The PDK used here is ASAP7 with modified .lib files: the timing, capacitance and power values were changed, while the .lef, .gds and wire RC files are unchanged. All results below are for the modified .lib, and differ from what the original PDK gives.

--- src/rtl/ls_ex_queue_if.sv ---
// Opcode/flag encodings plus the bundled LSB, memctrl and CDB signals of the
// load/store execute queue.
package ls_ex_pkg;
  localparam logic [5:0] OP_NOP = 6'd0;
  localparam logic [5:0] OP_LB  = 6'd1;
  localparam logic [5:0] OP_LH  = 6'd2;
  localparam logic [5:0] OP_LW  = 6'd3;
  localparam logic [5:0] OP_LBU = 6'd4;
  localparam logic [5:0] OP_LHU = 6'd5;
  localparam logic [5:0] OP_SB  = 6'd6;
  localparam logic [5:0] OP_SH  = 6'd7;
  localparam logic [5:0] OP_SW  = 6'd8;
  localparam logic FLAG_READ  = 1'b0;
  localparam logic FLAG_WRITE = 1'b1;
endpackage

interface ls_ex_queue_if #(
  parameter int ADDR_LEN   = 32,
  parameter int DATA_LEN   = 32,
  parameter int TAG_LEN    = 4,
  parameter int OPENUM_LEN = 6
);
  logic                  in_valid;
  logic [OPENUM_LEN-1:0] in_openum;
  logic [ADDR_LEN-1:0]   in_addr;
  logic [DATA_LEN-1:0]   in_store_value;
  logic [TAG_LEN-1:0]    in_tag;
  logic                  busy_to_lsb;
  logic                  ena_to_mc;
  logic [ADDR_LEN-1:0]   addr_to_mc;
  logic [DATA_LEN-1:0]   data_to_mc;
  logic                  wr_flag_to_mc;
  logic [2:0]            size_to_mc;
  logic                  ok_flag_from_mc;
  logic [DATA_LEN-1:0]   data_from_mc;
  logic                  valid;
  logic [DATA_LEN-1:0]   result;
  logic [TAG_LEN-1:0]    result_tag;
  logic                  result_is_store;

  modport slave (
    input  in_valid, in_openum, in_addr, in_store_value, in_tag,
    input  ok_flag_from_mc, data_from_mc,
    output busy_to_lsb, ena_to_mc, addr_to_mc, data_to_mc, wr_flag_to_mc, size_to_mc,
    output valid, result, result_tag, result_is_store
  );

  modport master (
    output in_valid, in_openum, in_addr, in_store_value, in_tag,
    output ok_flag_from_mc, data_from_mc,
    input  busy_to_lsb, ena_to_mc, addr_to_mc, data_to_mc, wr_flag_to_mc, size_to_mc,
    input  valid, result, result_tag, result_is_store
  );
endinterface

--- src/rtl/ls_ex_queue.sv ---
// In-order load/store execute queue: buffers LSB ops, runs one memctrl access
// at a time and broadcasts extended load data / store completions on the CDB.
//
// state  | meaning
// IDLE   | no access outstanding; pops the FIFO head when non-empty
// WAIT   | access presented to memctrl, waiting for its ok pulse
module ls_ex_queue
  import ls_ex_pkg::*;
#(
  parameter int ADDR_LEN   = 32,
  parameter int DATA_LEN   = 32,
  parameter int DEPTH      = 4,
  parameter int TAG_LEN    = 4,
  parameter int OPENUM_LEN = 6
) (
  input  logic          clk,
  input  logic          rst,
  input  logic          flush,
  ls_ex_queue_if.slave  bus
);
  localparam int PTR_W = $clog2(DEPTH);

  typedef enum logic {S_IDLE, S_WAIT} state_e;

  typedef struct packed {
    logic [OPENUM_LEN-1:0] op;
    logic [ADDR_LEN-1:0]   addr;
    logic [DATA_LEN-1:0]   data;
    logic [TAG_LEN-1:0]    tag;
  } entry_t;

  function automatic logic is_op(input logic [OPENUM_LEN-1:0] op, input logic [5:0] code);
    return op == OPENUM_LEN'(code);
  endfunction

  function automatic logic is_store(input logic [OPENUM_LEN-1:0] op);
    return is_op(op, OP_SB) || is_op(op, OP_SH) || is_op(op, OP_SW);
  endfunction

  function automatic logic is_load(input logic [OPENUM_LEN-1:0] op);
    return is_op(op, OP_LB) || is_op(op, OP_LH) || is_op(op, OP_LW) ||
           is_op(op, OP_LBU) || is_op(op, OP_LHU);
  endfunction

  function automatic logic [2:0] size_of(input logic [OPENUM_LEN-1:0] op);
    if (is_op(op, OP_LB) || is_op(op, OP_LBU) || is_op(op, OP_SB)) return 3'd1;
    if (is_op(op, OP_LH) || is_op(op, OP_LHU) || is_op(op, OP_SH)) return 3'd2;
    return 3'd4;
  endfunction

  function automatic logic [DATA_LEN-1:0] extend(input logic [OPENUM_LEN-1:0] op,
                                                 input logic [DATA_LEN-1:0]   d);
    logic [DATA_LEN-1:0] r;
    r = d;
    if (is_op(op, OP_LB))       r = {{(DATA_LEN-8){d[7]}}, d[7:0]};
    else if (is_op(op, OP_LBU)) r = {{(DATA_LEN-8){1'b0}}, d[7:0]};
    else if (is_op(op, OP_LH))  r = {{(DATA_LEN-16){d[15]}}, d[15:0]};
    else if (is_op(op, OP_LHU)) r = {{(DATA_LEN-16){1'b0}}, d[15:0]};
    return r;
  endfunction

  entry_t                mem_q [DEPTH];
  entry_t                mem_d [DEPTH];
  logic [PTR_W-1:0]      wr_ptr_q, wr_ptr_d, rd_ptr_q, rd_ptr_d;
  logic [PTR_W:0]        count_q, count_d;
  state_e                state_q, state_d;
  logic                  ena_q, ena_d, wr_q, wr_d;
  logic [ADDR_LEN-1:0]   addr_q, addr_d;
  logic [DATA_LEN-1:0]   data_q, data_d;
  logic [2:0]            size_q, size_d;
  logic [OPENUM_LEN-1:0] cur_op_q, cur_op_d;
  logic [TAG_LEN-1:0]    cur_tag_q, cur_tag_d;
  logic                  killed_q, killed_d;
  logic                  valid_q, valid_d;
  logic [DATA_LEN-1:0]   result_q, result_d;
  logic [TAG_LEN-1:0]    res_tag_q, res_tag_d;
  logic                  res_store_q, res_store_d;
  logic                  busy, push, pop;
  entry_t                head;

  assign busy = (count_q == (PTR_W+1)'(DEPTH));
  assign head = mem_q[rd_ptr_q];

  always_comb begin
    mem_d       = mem_q;
    wr_ptr_d    = wr_ptr_q;
    rd_ptr_d    = rd_ptr_q;
    state_d     = state_q;
    ena_d       = ena_q;
    wr_d        = wr_q;
    addr_d      = addr_q;
    data_d      = data_q;
    size_d      = size_q;
    cur_op_d    = cur_op_q;
    cur_tag_d   = cur_tag_q;
    killed_d    = killed_q;
    valid_d     = 1'b0;
    result_d    = result_q;
    res_tag_d   = res_tag_q;
    res_store_d = res_store_q;
    pop         = 1'b0;
    push        = bus.in_valid && !busy && !flush &&
                  (is_load(bus.in_openum) || is_store(bus.in_openum));

    if (push) begin
      mem_d[wr_ptr_q] = '{op: bus.in_openum, addr: bus.in_addr,
                          data: bus.in_store_value, tag: bus.in_tag};
      wr_ptr_d = wr_ptr_q + 1'b1;
    end

    case (state_q)
      S_IDLE: begin
        if (count_q != '0 && !flush) begin
          pop       = 1'b1;
          rd_ptr_d  = rd_ptr_q + 1'b1;
          state_d   = S_WAIT;
          ena_d     = 1'b1;
          addr_d    = head.addr;
          data_d    = is_store(head.op) ? head.data : '0;
          wr_d      = is_store(head.op) ? FLAG_WRITE : FLAG_READ;
          size_d    = size_of(head.op);
          cur_op_d  = head.op;
          cur_tag_d = head.tag;
          killed_d  = 1'b0;
        end
      end
      S_WAIT: begin
        // A flush cannot abort the memctrl access, it only suppresses the completion.
        if (flush) killed_d = 1'b1;
        if (bus.ok_flag_from_mc) begin
          ena_d   = 1'b0;
          state_d = S_IDLE;
          if (!killed_q && !flush) begin
            valid_d     = 1'b1;
            result_d    = is_store(cur_op_q) ? '0 : extend(cur_op_q, bus.data_from_mc);
            res_tag_d   = cur_tag_q;
            res_store_d = is_store(cur_op_q);
          end
        end
      end
      default: state_d = S_IDLE;
    endcase

    count_d = count_q + (PTR_W+1)'(push) - (PTR_W+1)'(pop);
    if (flush) begin
      count_d  = '0;
      wr_ptr_d = '0;
      rd_ptr_d = '0;
    end
  end

  always_ff @(posedge clk or negedge rst) begin
    if (!rst) begin
      for (int i = 0; i < DEPTH; i++) mem_q[i] <= '0;
      wr_ptr_q    <= '0;
      rd_ptr_q    <= '0;
      count_q     <= '0;
      state_q     <= S_IDLE;
      ena_q       <= 1'b0;
      wr_q        <= FLAG_READ;
      addr_q      <= '0;
      data_q      <= '0;
      size_q      <= '0;
      cur_op_q    <= '0;
      cur_tag_q   <= '0;
      killed_q    <= 1'b0;
      valid_q     <= 1'b0;
      result_q    <= '0;
      res_tag_q   <= '0;
      res_store_q <= 1'b0;
    end else begin
      mem_q       <= mem_d;
      wr_ptr_q    <= wr_ptr_d;
      rd_ptr_q    <= rd_ptr_d;
      count_q     <= count_d;
      state_q     <= state_d;
      ena_q       <= ena_d;
      wr_q        <= wr_d;
      addr_q      <= addr_d;
      data_q      <= data_d;
      size_q      <= size_d;
      cur_op_q    <= cur_op_d;
      cur_tag_q   <= cur_tag_d;
      killed_q    <= killed_d;
      valid_q     <= valid_d;
      result_q    <= result_d;
      res_tag_q   <= res_tag_d;
      res_store_q <= res_store_d;
    end
  end

  assign bus.busy_to_lsb     = busy;
  assign bus.ena_to_mc       = ena_q;
  assign bus.addr_to_mc      = addr_q;
  assign bus.data_to_mc      = data_q;
  assign bus.wr_flag_to_mc   = wr_q;
  assign bus.size_to_mc      = size_q;
  assign bus.valid           = valid_q;
  assign bus.result          = result_q;
  assign bus.result_tag      = res_tag_q;
  assign bus.result_is_store = res_store_q;
endmodule

--- src/flat_wrapper.sv ---
// flat-port wrapper written by rule: the top's interface ports become plain ports
module ls_ex_queue_flat import ls_ex_pkg::*;
#(
  parameter int ADDR_LEN   = 32,
  parameter int DATA_LEN   = 32,
  parameter int DEPTH      = 4,
  parameter int TAG_LEN    = 4,
  parameter int OPENUM_LEN = 6
)
  (clk, rst, flush, bus_in_valid, bus_in_openum, bus_in_addr, bus_in_store_value, bus_in_tag, bus_ok_flag_from_mc, bus_data_from_mc, bus_busy_to_lsb, bus_ena_to_mc, bus_addr_to_mc, bus_data_to_mc, bus_wr_flag_to_mc, bus_size_to_mc, bus_valid, bus_result, bus_result_tag, bus_result_is_store);
  ls_ex_queue_if #(.ADDR_LEN(ADDR_LEN), .DATA_LEN(DATA_LEN), .TAG_LEN(TAG_LEN), .OPENUM_LEN(OPENUM_LEN)) bus_i ();
  input  logic clk;
  input  logic rst;
  input  logic flush;
  input wire logic [$bits(bus_i.in_valid)-1:0] bus_in_valid;
  input wire logic [$bits(bus_i.in_openum)-1:0] bus_in_openum;
  input wire logic [$bits(bus_i.in_addr)-1:0] bus_in_addr;
  input wire logic [$bits(bus_i.in_store_value)-1:0] bus_in_store_value;
  input wire logic [$bits(bus_i.in_tag)-1:0] bus_in_tag;
  input wire logic [$bits(bus_i.ok_flag_from_mc)-1:0] bus_ok_flag_from_mc;
  input wire logic [$bits(bus_i.data_from_mc)-1:0] bus_data_from_mc;
  output wire logic [$bits(bus_i.busy_to_lsb)-1:0] bus_busy_to_lsb;
  output wire logic [$bits(bus_i.ena_to_mc)-1:0] bus_ena_to_mc;
  output wire logic [$bits(bus_i.addr_to_mc)-1:0] bus_addr_to_mc;
  output wire logic [$bits(bus_i.data_to_mc)-1:0] bus_data_to_mc;
  output wire logic [$bits(bus_i.wr_flag_to_mc)-1:0] bus_wr_flag_to_mc;
  output wire logic [$bits(bus_i.size_to_mc)-1:0] bus_size_to_mc;
  output wire logic [$bits(bus_i.valid)-1:0] bus_valid;
  output wire logic [$bits(bus_i.result)-1:0] bus_result;
  output wire logic [$bits(bus_i.result_tag)-1:0] bus_result_tag;
  output wire logic [$bits(bus_i.result_is_store)-1:0] bus_result_is_store;
  assign bus_i.in_valid = bus_in_valid;
  assign bus_i.in_openum = bus_in_openum;
  assign bus_i.in_addr = bus_in_addr;
  assign bus_i.in_store_value = bus_in_store_value;
  assign bus_i.in_tag = bus_in_tag;
  assign bus_i.ok_flag_from_mc = bus_ok_flag_from_mc;
  assign bus_i.data_from_mc = bus_data_from_mc;
  assign bus_busy_to_lsb = bus_i.busy_to_lsb;
  assign bus_ena_to_mc = bus_i.ena_to_mc;
  assign bus_addr_to_mc = bus_i.addr_to_mc;
  assign bus_data_to_mc = bus_i.data_to_mc;
  assign bus_wr_flag_to_mc = bus_i.wr_flag_to_mc;
  assign bus_size_to_mc = bus_i.size_to_mc;
  assign bus_valid = bus_i.valid;
  assign bus_result = bus_i.result;
  assign bus_result_tag = bus_i.result_tag;
  assign bus_result_is_store = bus_i.result_is_store;
  ls_ex_queue #(.ADDR_LEN(ADDR_LEN), .DATA_LEN(DATA_LEN), .DEPTH(DEPTH), .TAG_LEN(TAG_LEN), .OPENUM_LEN(OPENUM_LEN)) u_core (.clk(clk), .rst(rst), .flush(flush), .bus(bus_i));
endmodule
--- config.mk ---
export PLATFORM = asap7
export DESIGN_NAME = ls_ex_queue_flat
export DESIGN_NICKNAME = d
export VERILOG_FILES = /design/src/rtl/ls_ex_queue_if.sv /design/src/rtl/ls_ex_queue.sv /design/src/flat_wrapper.sv
export SDC_FILE = /design/constraint.sdc
export NUM_CORES = 1
export LEC_CHECK = 0
export ABC_AREA = 1
export BC_NLDM_LIB_FILES = /design/modified/asap7sc7p5t_AO_RVT_FF_nldm_211120.lib /design/modified/asap7sc7p5t_INVBUF_RVT_FF_nldm_220122.lib /design/modified/asap7sc7p5t_OA_RVT_FF_nldm_211120.lib /design/modified/asap7sc7p5t_SIMPLE_RVT_FF_nldm_211120.lib /design/modified/asap7sc7p5t_SEQ_RVT_FF_nldm_220123.lib
export BUFFER_PORTS_ARGS = -buffer_cell BUFx4_ASAP7_75t_R
export CAP_MARGIN = 25
export CORE_MARGIN = 2
export CORE_UTILIZATION = 41
export CORNER = BC
export DETAILED_ROUTE_END_ITERATION = 16
export GPL_ROUTABILITY_DRIVEN = 0
export PLACE_DENSITY = 0.67
export SLEW_MARGIN = 40
export SYNTH_ARGS = -nofsm -noshare
export SYNTH_HDL_FRONTEND = slang
export SYNTH_SLANG_ARGS = --single-unit
--- constraint.sdc ---
# times in ps, capacitances in fF
create_clock -name clk -period 280 [get_ports clk]
set_input_delay 14 -clock clk [delete_from_list [all_inputs] [get_ports clk]]
set_output_delay 14 -clock clk [all_outputs]
set_load 1 [all_outputs]
--- asap7_excerpts/config.mk ---
# Some lines of asap7/config.mk
# The design's config.mk overrides what is set with ?=.
export DONT_USE_CELLS          = *x1p*_ASAP7* *xp*_ASAP7*
export DONT_USE_CELLS          += SDF* ICG*
export PLACE_DENSITY ?= 0.60
export MIN_ROUTING_LAYER       ?= M2
export MIN_CLK_ROUTING_LAYER   ?= M4
export MAX_ROUTING_LAYER       ?= M7
--- asap7_excerpts/tech.lef ---
# Some lines of asap7/lef/asap7_tech_1x_201209.lef
LAYER M1
  TYPE ROUTING ;
  DIRECTION VERTICAL ;
  PITCH 0.036 ;
  WIDTH 0.018 ;
END M1
LAYER M2
  TYPE ROUTING ;
  DIRECTION HORIZONTAL ;
  WIDTH 0.018 ;
  PITCH 0.045 0.036 ;
END M2
LAYER M3
  TYPE ROUTING ;
  DIRECTION VERTICAL ;
  PITCH 0.036 ;
  WIDTH 0.018 ;
END M3
LAYER M4
  TYPE ROUTING ;
  DIRECTION HORIZONTAL ;
  PITCH 0.048 ;
  WIDTH 0.024 ;
END M4
LAYER M5
  TYPE ROUTING ;
  DIRECTION VERTICAL ;
  PITCH 0.048 ;
  WIDTH 0.024 ;
END M5
LAYER M6
  TYPE ROUTING ;
  DIRECTION HORIZONTAL ;
  PITCH 0.064 ;
  WIDTH 0.032 ;
END M6
LAYER M7
  TYPE ROUTING ;
  DIRECTION VERTICAL ;
  PITCH 0.064 ;
  WIDTH 0.032 ;
  TYPE ROUTING ;
  DIRECTION VERTICAL ;
END M7
# Some lines of asap7/lef/asap7sc7p5t_28_R_1x_220121a.lef
SITE asap7sc7p5t
  CLASS CORE ;
  SIZE 0.054 BY 0.270 ;
END asap7sc7p5t
--- asap7_excerpts/setRC.tcl ---
# Some lines of asap7/setRC.tcl
# Resistance in kohm and capacitance in fF, per um of wire. Final timing uses extracted values instead.
set_layer_rc -layer M2 -resistance 4.62311E-02 -capacitance 1.84542E-01
set_layer_rc -layer M3 -resistance 3.63251E-02 -capacitance 1.53955E-01
set_layer_rc -layer M4 -resistance 2.03083E-02 -capacitance 1.89434E-01
set_layer_rc -layer M5 -resistance 1.93005E-02 -capacitance 1.71593E-01
set_layer_rc -layer M6 -resistance 1.18619E-02 -capacitance 1.76146E-01
set_layer_rc -layer M7 -resistance 1.25311E-02 -capacitance 1.47030E-01
set_wire_rc -signal -resistance 3.23151E-02 -capacitance 1.73323E-01
set_wire_rc -clock -resistance 5.13971E-02 -capacitance 1.44549E-01
--- asap7_excerpts/modified/cells.lib ---
/* modified .lib (not the original values) */
/* Excerpt of the modified library that the flow read. It holds, for a selection of cell families,
   the type with the most total area after synthesis of run 1. It also covers part of the worst
   setup path after synthesis of run 1. Some of that path's arcs have their delay table, with only
   the index points near the path's slews and loads. Of an arc's conditions, only those that set its
   delay on the path are kept. The other tables are samples, cut to their first index points. All
   files have the units and conditions of the first. Everything else is left out. */
/* /design/modified/asap7sc7p5t_AO_RVT_FF_nldm_211120.lib (modified) */
library (asap7sc7p5t_AO_RVT_FF_nldm_211120) {
  delay_model : table_lookup;
  capacitive_load_unit (1,ff);
  leakage_power_unit : "1pW";
  time_unit : "1ps";
  voltage_unit : "1V";
  nom_voltage : 0.77;
  lu_table_template (delay_template_7x7_x1) {
    variable_1 : input_net_transition;
    variable_2 : total_output_net_capacitance;
  }
  power_lut_template (power_template_7x7_x1) {
    variable_1 : input_transition_time;
    variable_2 : total_output_net_capacitance;
  }
  cell (AO21x1_ASAP7_75t_R) {
    area : 0.08748;
    leakage_power () {
      value : 118.922;
    }
    pin (Y) {
      direction : output;
      function : "(A1 * A2) + (B)";
      timing () {
        related_pin : "A1";
        timing_sense : positive_unate;
        timing_type : combinational;
        cell_rise (delay_template_7x7_x1) {
          index_1 ("5, 10, 20");
          index_2 ("0.72, 1.44");
          values ( \
            "10.5827, 12.535", \
            "11.3363, 13.2917", \
            "12.5839, 14.5751" \
          );
        }
      }
      internal_power () {
        related_pin : "B";
        when : "(!A1 * !A2)";
        rise_power (power_template_7x7_x1) {
          index_1 ("5, 10, 20");
          index_2 ("0.72, 1.44, 2.88");
          values ( \
            "0.240407, 0.251716, 0.261525", \
            "0.228863, 0.23817, 0.248322", \
            "0.222104, 0.23054, 0.241262" \
          );
        }
      }
    }
    pin (A1) {
      direction : input;
      capacitance : 0.78121;
      rise_capacitance : 0.78121;
      fall_capacitance : 0.770612;
    }
    pin (A2) {
      direction : input;
      capacitance : 0.799058;
      rise_capacitance : 0.799058;
      fall_capacitance : 0.798841;
    }
    pin (B) {
      direction : input;
      capacitance : 0.799423;
      rise_capacitance : 0.789791;
      fall_capacitance : 0.799423;
    }
  }
}
/* /design/modified/asap7sc7p5t_INVBUF_RVT_FF_nldm_220122.lib (modified) */
library (asap7sc7p5t_INVBUF_RVT_FF_nldm_211120) {
  lu_table_template (delay_template_7x7_x1) {
    variable_1 : input_net_transition;
    variable_2 : total_output_net_capacitance;
  }
  cell (BUFx2_ASAP7_75t_R) {
    area : 0.0729;
    leakage_power () {
      value : 78.2807;
    }
    pin (Y) {
      direction : output;
      function : "A";
      timing () {
        related_pin : "A";
        timing_sense : positive_unate;
        timing_type : combinational;
        cell_fall (delay_template_7x7_x1) {
          index_1 ("10, 20, 40");
          index_2 ("5.76, 11.52, 23.04");
          values ( \
            "20.821, 27.6915, 41.0304", \
            "23.9266, 30.7553, 44.0869", \
            "28.8896, 35.808, 49.1566" \
          );
        }
      }
    }
    pin (A) {
      direction : input;
      capacitance : 0.657828;
      rise_capacitance : 0.657828;
      fall_capacitance : 0.657445;
    }
  }
  cell (INVx1_ASAP7_75t_R) {
    area : 0.04374;
    leakage_power () {
      value : 29.0284;
    }
    pin (Y) {
      direction : output;
      function : "!A";
      timing () {
        related_pin : "A";
        timing_sense : negative_unate;
        timing_type : combinational;
        cell_rise (delay_template_7x7_x1) {
          index_1 ("5, 10");
          index_2 ("0.72, 1.44, 2.88");
          values ( \
            "6.48656, 8.95298, 13.7826", \
            "8.33247, 11.0532, 15.8611" \
          );
        }
      }
    }
    pin (A) {
      direction : input;
      capacitance : 0.847808;
      rise_capacitance : 0.847761;
      fall_capacitance : 0.847808;
    }
  }
}
/* /design/modified/asap7sc7p5t_OA_RVT_FF_nldm_211120.lib (modified) */
library (asap7sc7p5t_OA_RVT_FF_nldm_211120) {
  lu_table_template (delay_template_7x7_x1) {
    variable_1 : input_net_transition;
    variable_2 : total_output_net_capacitance;
  }
  cell (OAI21x1_ASAP7_75t_R) {
    area : 0.11664;
    leakage_power () {
      value : 114.468;
    }
    pin (Y) {
      direction : output;
      function : "(!A1 * !A2) + (!B)";
      timing () {
        related_pin : "A1";
        timing_sense : negative_unate;
        timing_type : combinational;
        cell_rise (delay_template_7x7_x1) {
          index_1 ("5, 10, 20");
          index_2 ("0.72, 1.44, 2.88");
          values ( \
            "6.78545, 8.49064, 11.7898", \
            "8.12527, 9.80371, 13.113", \
            "10.3613, 12.4373, 15.9822" \
          );
        }
      }
    }
    pin (A1) {
      direction : input;
      capacitance : 1.64815;
      rise_capacitance : 1.64815;
      fall_capacitance : 1.62914;
    }
    pin (A2) {
      direction : input;
      capacitance : 1.43496;
      rise_capacitance : 1.43322;
      fall_capacitance : 1.43496;
    }
    pin (B) {
      direction : input;
      capacitance : 1.83392;
      rise_capacitance : 1.8331;
      fall_capacitance : 1.83392;
    }
  }
}
/* /design/modified/asap7sc7p5t_SIMPLE_RVT_FF_nldm_211120.lib (modified) */
library (asap7sc7p5t_SIMPLE_RVT_FF_nldm_250407) {
  lu_table_template (delay_template_7x7) {
    variable_1 : input_net_transition;
    variable_2 : total_output_net_capacitance;
  }
  power_lut_template (power_template_7x7) {
    variable_1 : input_transition_time;
    variable_2 : total_output_net_capacitance;
  }
  cell (AND2x2_ASAP7_75t_R) {
    area : 0.08748;
    cell_leakage_power : 106.012;
    leakage_power () {
      value : 106.012;
    }
    pin (Y) {
      direction : output;
      function : "(A * B)";
      timing () {
        related_pin : "A";
        timing_sense : positive_unate;
        timing_type : combinational;
        cell_rise (delay_template_7x7) {
          index_1 ("5, 10");
          index_2 ("1.44, 2.88");
          values ( \
            "10.2619, 12.019", \
            "10.9468, 12.7023" \
          );
        }
      }
    }
    pin (A) {
      direction : input;
      capacitance : 0.780427;
      rise_capacitance : 0.780427;
      fall_capacitance : 0.764846;
    }
    pin (B) {
      direction : input;
      capacitance : 0.796275;
      rise_capacitance : 0.795072;
      fall_capacitance : 0.796275;
    }
  }
  cell (FAx1_ASAP7_75t_R) {
    area : 0.20412;
    cell_leakage_power : 170.153;
    leakage_power () {
      value : 170.153;
    }
    pin (CON) {
      direction : output;
      function : "(!A * !B) + (!A * !CI) + (!B * !CI)";
      timing () {
        related_pin : "CI";
        timing_sense : negative_unate;
        timing_type : combinational;
        when : "(A * !B)";
        cell_fall (delay_template_7x7) {
          index_1 ("20, 40, 80");
          index_2 ("1.44, 2.88, 5.76");
          values ( \
            "17.0254, 22.5397, 33.4148", \
            "21.5494, 28.0309, 39.0818", \
            "27.2459, 35.7878, 49.5929" \
          );
        }
      }
    }
    pin (SN) {
      direction : output;
      function : "(A * B * !CI) + (A * !B * CI) + (!A * B * CI) + (!A * !B * !CI)";
    }
    pin (A) {
      direction : input;
      capacitance : 1.94112;
      rise_capacitance : 1.94112;
      fall_capacitance : 1.93933;
    }
    pin (B) {
      direction : input;
      capacitance : 2.12988;
      rise_capacitance : 2.12677;
      fall_capacitance : 2.12988;
    }
    pin (CI) {
      direction : input;
      capacitance : 1.56873;
      rise_capacitance : 1.56659;
      fall_capacitance : 1.56873;
    }
  }
  cell (NAND2x1_ASAP7_75t_R) {
    area : 0.08748;
    cell_leakage_power : 90.5483;
    leakage_power () {
      value : 90.5483;
    }
    pin (Y) {
      direction : output;
      function : "(!A) + (!B)";
      timing () {
        related_pin : "B";
        timing_sense : negative_unate;
        timing_type : combinational;
        cell_rise (delay_template_7x7) {
          index_1 ("10, 20, 40");
          index_2 ("0.72, 1.44, 2.88");
          values ( \
            "8.11602, 10.313, 14.4458", \
            "10.448, 13.3536, 17.9554", \
            "13.8629, 17.6696, 23.7109" \
          );
        }
      }
    }
    pin (A) {
      direction : input;
      capacitance : 1.54294;
      rise_capacitance : 1.54294;
      fall_capacitance : 1.49479;
    }
    pin (B) {
      direction : input;
      capacitance : 1.54519;
      rise_capacitance : 1.54288;
      fall_capacitance : 1.54519;
    }
  }
  cell (NOR2x1_ASAP7_75t_R) {
    area : 0.08748;
    cell_leakage_power : 36.2396;
    leakage_power () {
      value : 36.2396;
    }
    pin (Y) {
      direction : output;
      function : "(!A * !B)";
      internal_power () {
        related_pin : "B";
        rise_power (power_template_7x7) {
          index_1 ("5, 10");
          index_2 ("0.72, 1.44");
          values ( \
            "0.676021, 0.691644", \
            "0.658651, 0.671608" \
          );
        }
      }
    }
    pin (A) {
      direction : input;
      capacitance : 1.12212;
      rise_capacitance : 1.08433;
      fall_capacitance : 1.12212;
    }
    pin (B) {
      direction : input;
      capacitance : 1.13732;
      rise_capacitance : 1.13732;
      fall_capacitance : 1.1353;
    }
  }
  cell (NOR2x2_ASAP7_75t_R) {
    area : 0.1458;
    pin (Y) {
      direction : output;
      function : "(!A * !B)";
      timing () {
        related_pin : "B";
        timing_sense : negative_unate;
        timing_type : combinational;
        cell_fall (delay_template_7x7) {
          index_1 ("10, 20, 40, 80");
          index_2 ("1.44, 2.88, 5.76");
          values ( \
            "7.78362, 9.92167, 13.7287", \
            "9.64979, 12.4772, 17.0065", \
            "12.1467, 15.8221, 21.7435", \
            "15.4682, 20.2964, 28.1048" \
          );
        }
      }
    }
    pin (A) {
      direction : input;
      capacitance : 2.17156;
      rise_capacitance : 2.09994;
      fall_capacitance : 2.17156;
    }
    pin (B) {
      direction : input;
      capacitance : 2.29338;
      rise_capacitance : 2.29338;
      fall_capacitance : 2.28903;
    }
  }
  cell (TIEHIx1_ASAP7_75t_R) {
    area : 0.04374;
    cell_leakage_power : 1.01187;
    leakage_power () {
      value : 1.01187;
    }
    pin (H) {
      direction : output;
      function : "1";
    }
  }
  cell (XNOR2x2_ASAP7_75t_R) {
    area : 0.16038;
    cell_leakage_power : 134.298;
    leakage_power () {
      value : 134.298;
    }
    pin (Y) {
      direction : output;
      function : "(A * B) + (!A * !B)";
      timing () {
        related_pin : "A";
        timing_sense : non_unate;
        timing_type : combinational;
        cell_rise (delay_template_7x7) {
          index_1 ("20, 40, 80");
          index_2 ("1.44, 2.88");
          values ( \
            "20.0868, 21.9936", \
            "22.5314, 24.4379", \
            "26.0481, 27.9591" \
          );
        }
      }
    }
    pin (A) {
      direction : input;
      capacitance : 1.48267;
      rise_capacitance : 1.47389;
      fall_capacitance : 1.48267;
    }
    pin (B) {
      direction : input;
      capacitance : 1.38965;
      rise_capacitance : 1.38965;
      fall_capacitance : 1.25796;
    }
  }
}
/* /design/modified/asap7sc7p5t_SEQ_RVT_FF_nldm_220123.lib (modified) */
library (asap7sc7p5t_SEQ_RVT_FF_nldm_220123) {
  lu_table_template (delay_template_7x7) {
    variable_1 : input_net_transition;
    variable_2 : total_output_net_capacitance;
  }
  power_lut_template (passive_power_template_7x1) {
    variable_1 : input_transition_time;
  }
  cell (DFFASRHQNx1_ASAP7_75t_R) {
    area : 0.37908;
    leakage_power () {
      value : 181.137;
    }
    pin (QN) {
      direction : output;
      function : "IQN";
      timing () {
        related_pin : "CLK";
        timing_sense : non_unate;
        timing_type : rising_edge;
        cell_fall (delay_template_7x7) {
          index_1 ("5, 10");
          index_2 ("1.44, 2.88, 5.76");
          values ( \
            "48.9332, 56.5755, 68.2318", \
            "50.7933, 58.4363, 70.0891" \
          );
        }
      }
    }
    pin (CLK) {
      direction : input;
      capacitance : 0.508184;
      rise_capacitance : 0.508184;
      fall_capacitance : 0.507988;
      internal_power () {
        when : "(!D * !RESETN * !SETN * !QN)";
        rise_power (passive_power_template_7x1) {
          index_1 ("5, 10, 20");
          values ( \
            "0.55527, 0.547236, 0.539454" \
          );
        }
      }
    }
    pin (D) {
      direction : input;
      capacitance : 0.629663;
      rise_capacitance : 0.629663;
      fall_capacitance : 0.626716;
    }
    pin (RESETN) {
      direction : input;
      capacitance : 0.810938;
      rise_capacitance : 0.810938;
      fall_capacitance : 0.808306;
    }
    pin (SETN) {
      direction : input;
      capacitance : 1.1761;
      rise_capacitance : 1.17373;
      fall_capacitance : 1.1761;
    }
    ff (IQN,IQNN) {
      clear : "!SETN";
      clocked_on : "CLK";
      next_state : "!D";
      preset : "!RESETN";
    }
  }
}
Results with the modified .lib:
# The excerpt's cells in the synthesized netlist of run 1
synth_cell_usage:
  columns: ["cell", "n", "area_um2"]
  rows:
  - ["DFFASRHQNx1", 422, 159.972]
  - ["AO21x1", 597, 52.226]
  - ["NOR2x1", 327, 28.606]
  - ["OAI21x1", 70, 8.165]
  - ["BUFx2", 98, 7.144]
  - ["AND2x2", 81, 7.086]
  - ["INVx1", 139, 6.080]
  - ["NAND2x1", 48, 4.199]
  - ["XNOR2x2", 4, 0.642]
  - ["NOR2x2", 4, 0.583]
  - ["FAx1", 1, 0.204]
  - ["TIEHIx1", 1, 0.044]
  - ["other types (20)", 204, 22.861]
  - ["all cells", 1996, 297.811]

# Worst setup path after synthesis of run 1, arc by arc
# No wires, ideal clock.
synth_path_start:
  path_kind: "reg-to-reg"
  launch_clock_arrival_ps: 0.0
synth_path_arcs:
  columns: ["cell", "pins", "edge_in_out", "in_slew_ps", "fanout", "output_load_fF", "cell_delay_ps", "t_out_ps"]
  rows:
  - ["DFFASRHQNx1", "CLK -> QN", "rise -> fall", 0.0, 4, 5.44, 65.1, 65.1]
  - ["NAND2x1", "A -> Y", "fall -> rise", 47.1, 1, 2.29, 25.1, 90.2]
  - ["NOR2x2", "B -> Y", "rise -> fall", 28.5, 4, 4.43, 16.7, 106.9]
  - ["BUFx2", "A -> Y", "fall -> fall", 19.4, 10, 9.29, 27.9, 134.8]
  - ["BUFx2", "A -> Y", "fall -> fall", 25.6, 10, 12.51, 33.3, 168.1]
  - ["NAND2x1", "B -> Y", "fall -> rise", 33.5, 1, 1.57, 16.8, 184.9]
  - ["FAx1", "CI -> CON", "rise -> fall", 24.7, 1, 1.48, 18.2, 203.1]
  - ["XNOR2x2", "A -> Y", "fall -> rise", 28.4, 1, 0.78, 20.2, 223.4]
  - ["AND2x2", "A -> Y", "rise -> rise", 6.3, 1, 0.63, 9.4, 232.8]
synth_capture:
  arrival_time_ps: 232.8
  required_time_ps: 262.5
  slack_ps: 29.7

Results with the modified .lib:
==> flow_summary.yaml, run 1 <==
cts:
  cts_max_path_buffers: 3
  ctsHtreeMaxLevel: 1
  cts_tree: "built"
  cts_sinks: 422
  cts.repair_timing.setup_buffer_count: 0
  clk_pin_slew_ps: 20
  cts_buffers: 21
  root_buffer: "BUFx8"
  clkLatencyLatePin_ps: 72
  cts_hold_buf: 510
  cts_resized: 0
cells_and_area:
  drive_gt1_share_pct: 30.4
  n_antenna_cell: 0
  regArea_um2: 160
  syn_to_final_growth_pct: 29.6
  post-route-util_pct: 53.7
  fillers: 3630
  final_cell_area_um2: 386
  multi_input_area_um2: 119
  final_common_cell: "AO21x1"
  nets: 3199
  layout_common_cells: "597 x AO21x1, 519 x BUFx2, 422 x DFFASRHQNx1, 422 x TIEHIx1, 327 x NOR2x1"
detailed_routing:
  wl_m4_um: 636
  m2Wirelength_um: 2710
  drtAntennaViolNets: 0
  vias: 22200
  dr.first_iter.drc_count: 495
  wl_um: 7060
  wl_per_cell_um: 2.11
  drtPass1Iterations: 4
  avgViaCountPerCell: 6.63
  wl_m3_um: 3570
  drc: 0
floorplanning:
  die_h_um: 31.0
  die_w_um: 31.0
  fp-row-count: 99
  start_util_pct: 41.4
  io_pins: 219
  die-area_um2: 958
  core_area_um2: 719
setup_path:
  reg2reg_to: "u_core.mem_q[33]"
  crit_end: "u_core.mem_q[33]"
  crit_arrival_ps: 338
  r2r-start: "u_core.count_q[0]"
  worst_ep_required_time_ps: 344
  path_class: "reg -> reg"
  cp_max_fo: 28
  r2r_slack_ps: 5
  crit_start: "u_core.count_q[0]"
  critPathLaunchType: "flop"
  cp-end-kind: "flop"
  reg2reg_depth: 8
place:
  placed_area_um2: 340
  hpwl_um: 4440
  place.port_buffers: 218
timing:
  finClkSkew_ps: 8.86
  max_freq_mhz: 3640
  max-slew-margin-rel_pct: 48.4
  fin_setup_tns_ps: 0
  finalSetupViolCount: 0
  rsz0062_at_grt: "false"
  slew_viol_final: 0
  final.min_clock_period_ps: 275
  finalCritPeriodShare_pct: 98.1
  finalHoldViolations: 0
  worst_hold_slack_ps: 2.30
  worst_pin_slew_ps: 165
yosys:
  synthCells: 1996
  ys_seq_elements: 422
  ys_seq_area_share_pct: 53.7
  yosys_warnings: 1
  avgSynthCellArea_um2: 0.149
  yosys-top-cells-area: "DFFASRHQNx1 54%, AO21x1 18%, NOR2x1 9.6%"
  ys_types: 32
  synth_largest_area_cell: "DFFASRHQNx1"
  yosys.area.top_type_share_pct: 53.7
  syn_area_um2: 298
run_status:
  outcome: "complete, no violations"
global_route:
  grt_pass1_wl_um: 11200
  grt_max_degree: 74
  grt_usage_pct: 8.67
  overflow: 0
  grt_pass1_vias: 21000
pwr:
  powerDensity_mw_per_mm2: 29100
  peakVddDrop_mv: 11.2
  sw_frac_of_total_pct: 27.0
  seqPwrFrac_pct: 44.7
  p_leak_nw: 212
  p_clk_share_pct: 14.7
  power_frac_comb_pct: 40.6
  switching_power_mw: 3.02
  intPower_mw: 8.19
  power_mw: 11.2
flow_run:
  maxCapViolCount: 0
hold_path:
  hp-class: "in -> reg"
[worst max-delay path, stage by stage (launching register included)]
cell,delay (ps)
DFFASRHQNx1,73
NAND3x1,30
AND2x2,19
AND2x4,15
AND3x4,30
BUFx6f,29
NOR2x1,15
AO21x1,15
BUFx2,13
[power groups by stage]
| stage | Sequential [mW] | Combinational (mW) | Clock [mW] |
|---|---|---|---|
| final | 5.01 | 4.55 | 1.65 |
| after global routing | 5.04 | 4.72 | 1.73 |
| after CTS | 5.02 | 4.56 | 1.67 |
| after detailed placement | 5.11 | 4.29 | 0 |
| after global placement | 5.10 | 4.27 | 0 |
| after floorplan | 5.06 | 3.46 | 0 |
[logic make-up after synthesis]
family	share of synthesized area [%]
xor gates and xnor gates	0.215
AOI/OAI and AO/OA	23.7
adders and majority gates	0.0685
DFF	53.7
and+or+nand+nor	15.7
other	0.0147
buffers and inverters	6.62
[state kept, by name, indices dropped and copies added, names as in the netlist, 2 cells and up]
name,count
u_core.rd_ptr_q,2
u_core.wr_ptr_q,2
u_core.count_q,3
u_core.bus.addr_to_mc,32
u_core.mem_q,296
u_core.bus.size_to_mc,3
u_core.cur_op_q,6
u_core.bus.result,32
u_core.bus.result_tag,4
u_core.bus.data_to_mc,32
u_core.cur_tag_q,4
[layout make-up]
| type | instances | area share (%) |
|---|---|---|
| well taps | 248 | 1.87 |
| tie cells | 422 | 4.78 |
| inverters | 146 | 1.72 |
| repair buffers | 794 | 17.3 |
| clock buffers | 30 | 2.01 |
| flip-flops and latches | 422 | 41.5 |
| multi-input cells | 1280 | 30.7 |
| clock inverters | 6 | 0.102 |
[Yosys cell counts]
cell,number
BUFx4f,2
OAI22x1,1
OA21x2,6
NAND3x1,1
DFFASRHQNx1,422
BUFx12f,3
AOI22x1,3
FAx1,1
XNOR2x2,4
AOI211x1,1
AO31x2,1
AO22x1,8
TIEHIx1,1
NOR2x2,4
AO21x1,597
INVx1,139
INVx6,1
BUFx3,25
OAI21x1,70
NAND2x1,48
BUFx6f,19
AND2x2,81
AND2x4,6
AOI21x1,64
NOR2x1,327
AND4x1,2
INVx3,3
NOR3x1,2
BUFx2,98
INVx2,3
AND3x1,51
AND5x1,2
[layer usage]
| layer | global-route usage (%) | up-vias |
|---|---|---|
| M6 | 0 | 2 |
| M4 | 1.45 | 150 |
| M7 | 0 | - |
| M3 | 18.4 | 1266 |
| M5 | 1.37 | 2 |
| M2 | 20.9 | 12500 |
| M1 | - | 8292 |
[through the flow]
step	setup slack, ps	cells
global placement	25.9	2798
detailed placement	23.7	2798
floorplan	29.7	2417
finish	5.37	3348
CTS	18.9	3344
global route	3.10	3348
[how the worst min path moves through the flow]
stage | start | endpoint | slack [ps] | depth (start not counted)
2_1_floorplan | rst | u_core.bus.addr_to_mc[0] | -6 | 0
3_3_place_gp | rst | u_core.mem_q[174] | 14 | 1
3_5_place_dp | rst | u_core.mem_q[174] | 14 | 1
4_1_cts | bus_in_addr[23] | u_core.mem_q[133] | 0.02 | 6
5_1_grt | bus_in_store_value[24] | u_core.mem_q[28] | 0.2 | 6
6_report | bus_in_addr[24] | u_core.mem_q[208] | 2 | 6
No activity file was read; power rests on OpenSTA's default activity.
==> run 2: changes to the inputs <==
--- a/config.mk
+++ b/config.mk
@@ -5,7 +5,7 @@
 export SDC_FILE = /design/constraint.sdc
 export NUM_CORES = 1
 export LEC_CHECK = 0
-export ABC_AREA = 1
+export ABC_AREA = 0
 export BC_NLDM_LIB_FILES = /design/modified/asap7sc7p5t_AO_RVT_FF_nldm_211120.lib /design/modified/asap7sc7p5t_INVBUF_RVT_FF_nldm_220122.lib /design/modified/asap7sc7p5t_OA_RVT_FF_nldm_211120.lib /design/modified/asap7sc7p5t_SIMPLE_RVT_FF_nldm_211120.lib /design/modified/asap7sc7p5t_SEQ_RVT_FF_nldm_220123.lib
 export BUFFER_PORTS_ARGS = -buffer_cell BUFx4_ASAP7_75t_R
 export CAP_MARGIN = 25
Results with the modified .lib:
==> flow_summary.yaml, run 2 <==
timing:
  finalSetupViolCount: 89
  finalCritPeriodShare_pct: 107
  slew_viol_final: 0
  finClkSkew_ps: 9.83
  worst_pin_slew_ps: 233
  final.min_clock_period_ps: 298
  max-slew-margin-rel_pct: 27.3
  layout_setup_ws_ps: -18.5
  rsz0062_at_grt: "true"
  finalHoldViolations: 0
  fin_setup_tns_ps: -373
  max_freq_mhz: 3350
floorplanning:
  core_area_um2: 723
  fp-row-count: 99
  die-area_um2: 970
  die_h_um: 31.1
  start_util_pct: 41.8
  die_w_um: 31.1
  io_pins: 219
pwr:
  intPower_mw: 8.24
  p_clk_share_pct: 17.2
  peakVddDrop_mv: 16.7
  power_frac_comb_pct: 38.0
  switching_power_mw: 2.84
  seqPwrFrac_pct: 44.8
  p_leak_nw: 256
  sw_frac_of_total_pct: 25.6
  powerDensity_mw_per_mm2: 27700
cts:
  cts_max_path_buffers: 3
  cts_buffers: 22
  clkLatencyLatePin_ps: 77
  root_buffer: "BUFx8"
  clk_pin_slew_ps: 21
  cts_tree: "built"
  cts_sinks: 422
  ctsHtreeMaxLevel: 1
yosys:
  synthFlopType: "DFFASRHQNx1"
  synthCells: 2000
  yosys_warnings: 1
  ys_seq_area_share_pct: 53.0
  ys_seq_elements: 422
  yosys-top-cells-count: "422 x DFFASRHQNx1, 301 x NAND2x1, 293 x OA21x2"
  synth_largest_area_cell: "DFFASRHQNx1"
  ys_types: 34
  avgSynthCellArea_um2: 0.151
  yosys-top-cells-area: "DFFASRHQNx1 53%, OA21x2 9.9%, NAND2x1 8.7%"
  synth_most_common_cell: "DFFASRHQNx1"
  yosys.area.top_type_share_pct: 53.0
  async_flop_share_pct: 100
  syn_area_um2: 302
global_route:
  overflow: 0
  grt_max_degree: 100
  grt_pass1_vias: 20900
  grt_usage_pct: 8.58
  grt_pass1_wl_um: 11200
setup_path:
  path_class: "reg -> reg"
  crit_end: "u_core.bus.data_to_mc[12]"
  cp_max_fo: 56
  r2r_slack_ps: -18
  reg2reg_to: "u_core.bus.data_to_mc[12]"
  reg2reg_depth: 7
  crit_start: "u_core.rd_ptr_q[0]"
  cp-end-kind: "flop"
  worst_ep_required_time_ps: 334
  crit_arrival_ps: 353
  critPathLaunchType: "flop"
  r2r-start: "u_core.rd_ptr_q[0]"
cells_and_area:
  fillers: 3655
  syn_to_final_growth_pct: 32.5
  drive_gt1_share_pct: 44.6
  largest_reg_flops: 296
  regMostFlops: "u_core.mem_q"
  layout_common_cells: "489 x BUFx2, 422 x DFFASRHQNx1, 422 x TIEHIx1"
  n_antenna_cell: 0
  nets: 3260
  final_common_cell: "BUFx2"
  final_cell_area_um2: 400
place:
  placed_area_um2: 349
  hpwl_um: 4610
  place.port_buffers: 218
  post-place-ws_ps: -3.11
detailed_routing:
  drc: 0
  drtAntennaViolNets: 0
  m2Wirelength_um: 2670
  vias: 22500
  wl_per_cell_um: 2.09
  wl_um: 7140
  avgViaCountPerCell: 6.60
  wl_m4_um: 745
  drtPass1Iterations: 4
  dr.first_iter.drc_count: 586
  wl_m3_um: 3580
hold_path:
  hp-class: "in -> reg"
flow_run:
  maxCapViolCount: 0
run_status:
  violations: "negative setup slack"
  outcome: "complete, but fails checks"
[run 2: power groups by stage]
stage / sequential, mW / clock [mW] / combinational (mW)
3_5_place_dp: 5.06 / 0 / 3.90
5_1_grt: 4.98 / 1.98 / 4.37
3_3_place_gp: 5.05 / 0 / 3.88
6_report: 4.97 / 1.90 / 4.21
2_1_floorplan: 5.03 / 0 / 2.97
4_1_cts: 4.97 / 1.92 / 4.16
[run 2: worst min path at each step]
stage	startpoint	slack, ps	cells past startpoint	endpoint
CTS	bus_in_addr[14]	0.2	6	u_core.mem_q[272]
detailed placement	rst	16	1	u_core.mem_q[47]
global route	bus_in_addr[28]	1	6	u_core.mem_q[138]
floorplan	rst	-6	0	u_core.bus.addr_to_mc[0]
global placement	rst	17	1	u_core.mem_q[121]
finish	bus_in_addr[12]	2	6	u_core.mem_q[122]
[run 2: through the flow]
stage               std cells  hold slack (ps)  power [mW]  util (%)
floorplan                2421            -6.45        7.99         -
global placement         2852             17.2        8.94      48.2
detailed placement       2853             16.4        8.96      48.2
CTS                      3379            0.233        11.0      54.6
global route             3412             1.16        11.3      55.3
finish                   3412             1.80        11.1      55.3
[run 2: logic make-up after synthesis]
family	after synthesis	synth area share [%]
simple gates	577	16.9
fa+ha+maj	1	0.0676
xor+xnor	7	0.377
flops	422	53.0
other cells	1	0.0145
buf+inv	348	7.74
compound gates	644	22.0
[run 2: cell type report]
class                           instances  area [um2]  share of cell area (%)
Clock inverter                          9       0.919                   0.229
Timing Repair Buffer                  847        75.9                    19.0
Sequential cell                       422         160                    40.0
Inverter                              203        8.95                    2.24
Multi-Input combinational cell       1230         120                    29.9
Clock buffer                           31        9.19                    2.29
Tie cell                              422        18.5                    4.61
Tap cell                              248        7.23                    1.81
[run 2: per-layer routing]
metal	up-vias	share of wire (%)	GRT usage (%)
M3	1313	50	18.0
M5	0	2.0	1.14
M6	0	0	0
M7	-	0	0
M1	8407	-	-
M2	12700	37	20.8
M4	140	10	1.80
[run 2: timing repair]
action	in CTS	in global routing
setup buffers	0	22
endpoints found under the setup margin	47	131
gates cloned	1	5
gates resized for setup	2	34
hold endpoints to repair	675	13
hold buffers	485	2
pin swaps	2	4
[run 2: critical path, stage by stage, from the launching register on]
cell and delay [ps]:
DFFASRHQNx1 61, BUFx6f 27, BUFx3 31, AND2x2 31, AO21x1 14, OR2x2 19, OA21x2 13, OAI22x1 10
==> run 3: changes to the inputs <==
--- a/config.mk
+++ b/config.mk
@@ -9,9 +9,11 @@
 export BC_NLDM_LIB_FILES = /design/modified/asap7sc7p5t_AO_RVT_FF_nldm_211120.lib /design/modified/asap7sc7p5t_INVBUF_RVT_FF_nldm_220122.lib /design/modified/asap7sc7p5t_OA_RVT_FF_nldm_211120.lib /design/modified/asap7sc7p5t_SIMPLE_RVT_FF_nldm_211120.lib /design/modified/asap7sc7p5t_SEQ_RVT_FF_nldm_220123.lib
 export BUFFER_PORTS_ARGS = -buffer_cell BUFx4_ASAP7_75t_R
 export CAP_MARGIN = 25
+export CORE_ASPECT_RATIO = 1.5
 export CORE_MARGIN = 2
 export CORE_UTILIZATION = 41
 export CORNER = BC
+export CTS_CLUSTER_DIAMETER = 8
 export DETAILED_ROUTE_END_ITERATION = 16
 export GPL_ROUTABILITY_DRIVEN = 0
 export PLACE_DENSITY = 0.67
Results with the modified .lib:
==> flow_summary.yaml, run 3 (synthesized netlist as in run 2, its figures left out) <==
run_status:
  outcome: "complete, but fails checks"
  violations: "negative setup slack"
floorplanning:
  start_util_pct: 41.5
  die_w_um: 26.2
  die_h_um: 37.2
  core_area_um2: 728
  die-area_um2: 974
  io_pins: 219
  fp-row-count: 122
place:
  post-place-ws_ps: 3.71
  hpwl_um: 4710
  place.port_buffers: 218
detailed_routing:
  wl_um: 7270
  top_layer: "M6"
  drtPass1Iterations: 4
  drtAntennaViolNets: 0
  vias: 22500
  dr.first_iter.drc_count: 554
  drc: 0
  avgViaCountPerCell: 6.49
  wl_per_cell_um: 2.10
  wl_m3_um: 3970
  m2Wirelength_um: 2520
  wl_m4_um: 603
cts:
  clk_pin_slew_ps: 15
  cts_tree: "built"
  cts_max_path_buffers: 3
  clkLatencyLatePin_ps: 83
  cts_buffers: 28
  cts_sinks: 422
  ctsHtreeMaxLevel: 1
  root_buffer: "BUFx8"
cells_and_area:
  final_common_cell: "BUFx2"
  regMostFlops: "u_core.mem_q"
  largest_reg_flops: 296
  n_antenna_cell: 0
  drive_gt1_share_pct: 45.9
  syn_to_final_growth_pct: 36.2
  layout_common_cells: "509 x BUFx2, 422 x DFFASRHQNx1, 422 x TIEHIx1"
  nets: 3313
pwr:
  powerDensity_mw_per_mm2: 27700
  p_clk_share_pct: 19.8
  sw_frac_of_total_pct: 26.7
  intPower_mw: 8.36
  peakVddDrop_mv: 19.0
  switching_power_mw: 3.05
  power_frac_comb_pct: 36.6
  p_leak_nw: 266
  seqPwrFrac_pct: 43.6
  power_mw: 11.4
global_route:
  overflow: 0
  grt_usage_pct: 8.62
  grt_pass1_vias: 21100
  grt_pass1_wl_um: 11200
  grt_max_degree: 88
timing:
  finClkSkew_ps: 12.1
  finalSetupViolCount: 5
  worst_hold_slack_ps: 3.29
  worst_pin_slew_ps: 170
  final.min_clock_period_ps: 284
  finalHoldViolations: 0
  layout_setup_ws_ps: -4.43
  finalCritPeriodShare_pct: 102
  slew_viol_final: 0
  max-slew-margin-rel_pct: 46.9
  rsz0062_at_grt: "true"
  max_freq_mhz: 3520
setup_path:
  worst_ep_required_time_ps: 339
  r2r_slack_ps: -4
  reg2reg_depth: 9
  cp_max_fo: 15
  r2r-start: "u_core.count_q[2]"
  path_class: "reg -> reg"
  reg2reg_to: "u_core.mem_q[59]"
  crit_arrival_ps: 344
  cp-end-kind: "flop"
  critPathLaunchType: "flop"
flow_run:
  maxCapViolCount: 0
hold_path:
  worst_hold_path.endpoint: "u_core.mem_q[218]"
  hp-class: "in -> reg"
  whs_path_depth: 6
  hold_start: "bus_in_openum[2]"
## run 3: how the worst max path moves through the flow
stage	from	endpoint	slack [ps]	depth (start not counted)
6_report	u_core.count_q[2]	u_core.mem_q[59]	-4	9
5_1_grt	u_core.count_q[2]	u_core.mem_q[145]	-10	9
4_1_cts	u_core.count_q[2]	u_core.mem_q[96]	1	8
3_5_place_dp	bus_in_openum[0]	u_core.mem_q[91]	4	9
3_3_place_gp	bus_in_openum[0]	u_core.mem_q[47]	4	8
2_1_floorplan	u_core.rd_ptr_q[0]	u_core.bus.data_to_mc[21]	6	9
## run 3: repair_timing
item / in CTS / in global routing
endpoints found under the hold margin: 584 / 1
hold buffers: 506 / 1
endpoints found under the setup margin: 0 / 134
setup buffers: 0 / 35
## run 3: layout make-up
cell class | instances | area (um2)
Timing Repair Buffer | 895 | 81.8
Clock buffer | 32 | 9.45
Clock inverter | 19 | 5.57
Tap cell | 244 | 7.12
Inverter | 203 | 8.95
Fill cell | 3509 | 316
Multi-Input combinational cell | 1229 | 120
Sequential cell | 422 | 160
Tie cell | 422 | 18.5
## run 3: through the flow
step           setup TNS, ps  cells  utilization [%]  cell area (um2)
3_3_place_gp               0   2859             48.2              351
2_1_floorplan              0   2421                -              320
6_report               -10.5   3466             56.6              411
3_5_place_dp               0   2859             48.2              351
5_1_grt                 -443   3466             56.6              411
4_1_cts                    0   3416             55.3              403
## run 3: critical path, cell delays in order, from the launching register on
cell	delay, ps
DFFASRHQNx1	55
INVx1	12
AND3x1	12
OR5x1	44
OR3x4	49
BUFx6f	16
BUFx16f	15
BUFx3	23
NAND2x2	7
OA21x2	15
## run 3: power groups by stage
stage	registers, mW	clock network (mW)	logic, mW
6_report	4.97	2.26	4.18
5_1_grt	4.99	2.36	4.33
4_1_cts	4.97	2.28	4.18
3_5_place_dp	5.06	0	3.93
3_3_place_gp	5.06	0	3.91
2_1_floorplan	5.03	0	2.97
## run 3: per-layer routing
metal	vias to the layer above	GRT usage, %
M1	8515	-
M2	12600	18.7
M3	1176	19.6
M4	162	1.50
M5	2	1.65
M6	0	0
M7	-	0
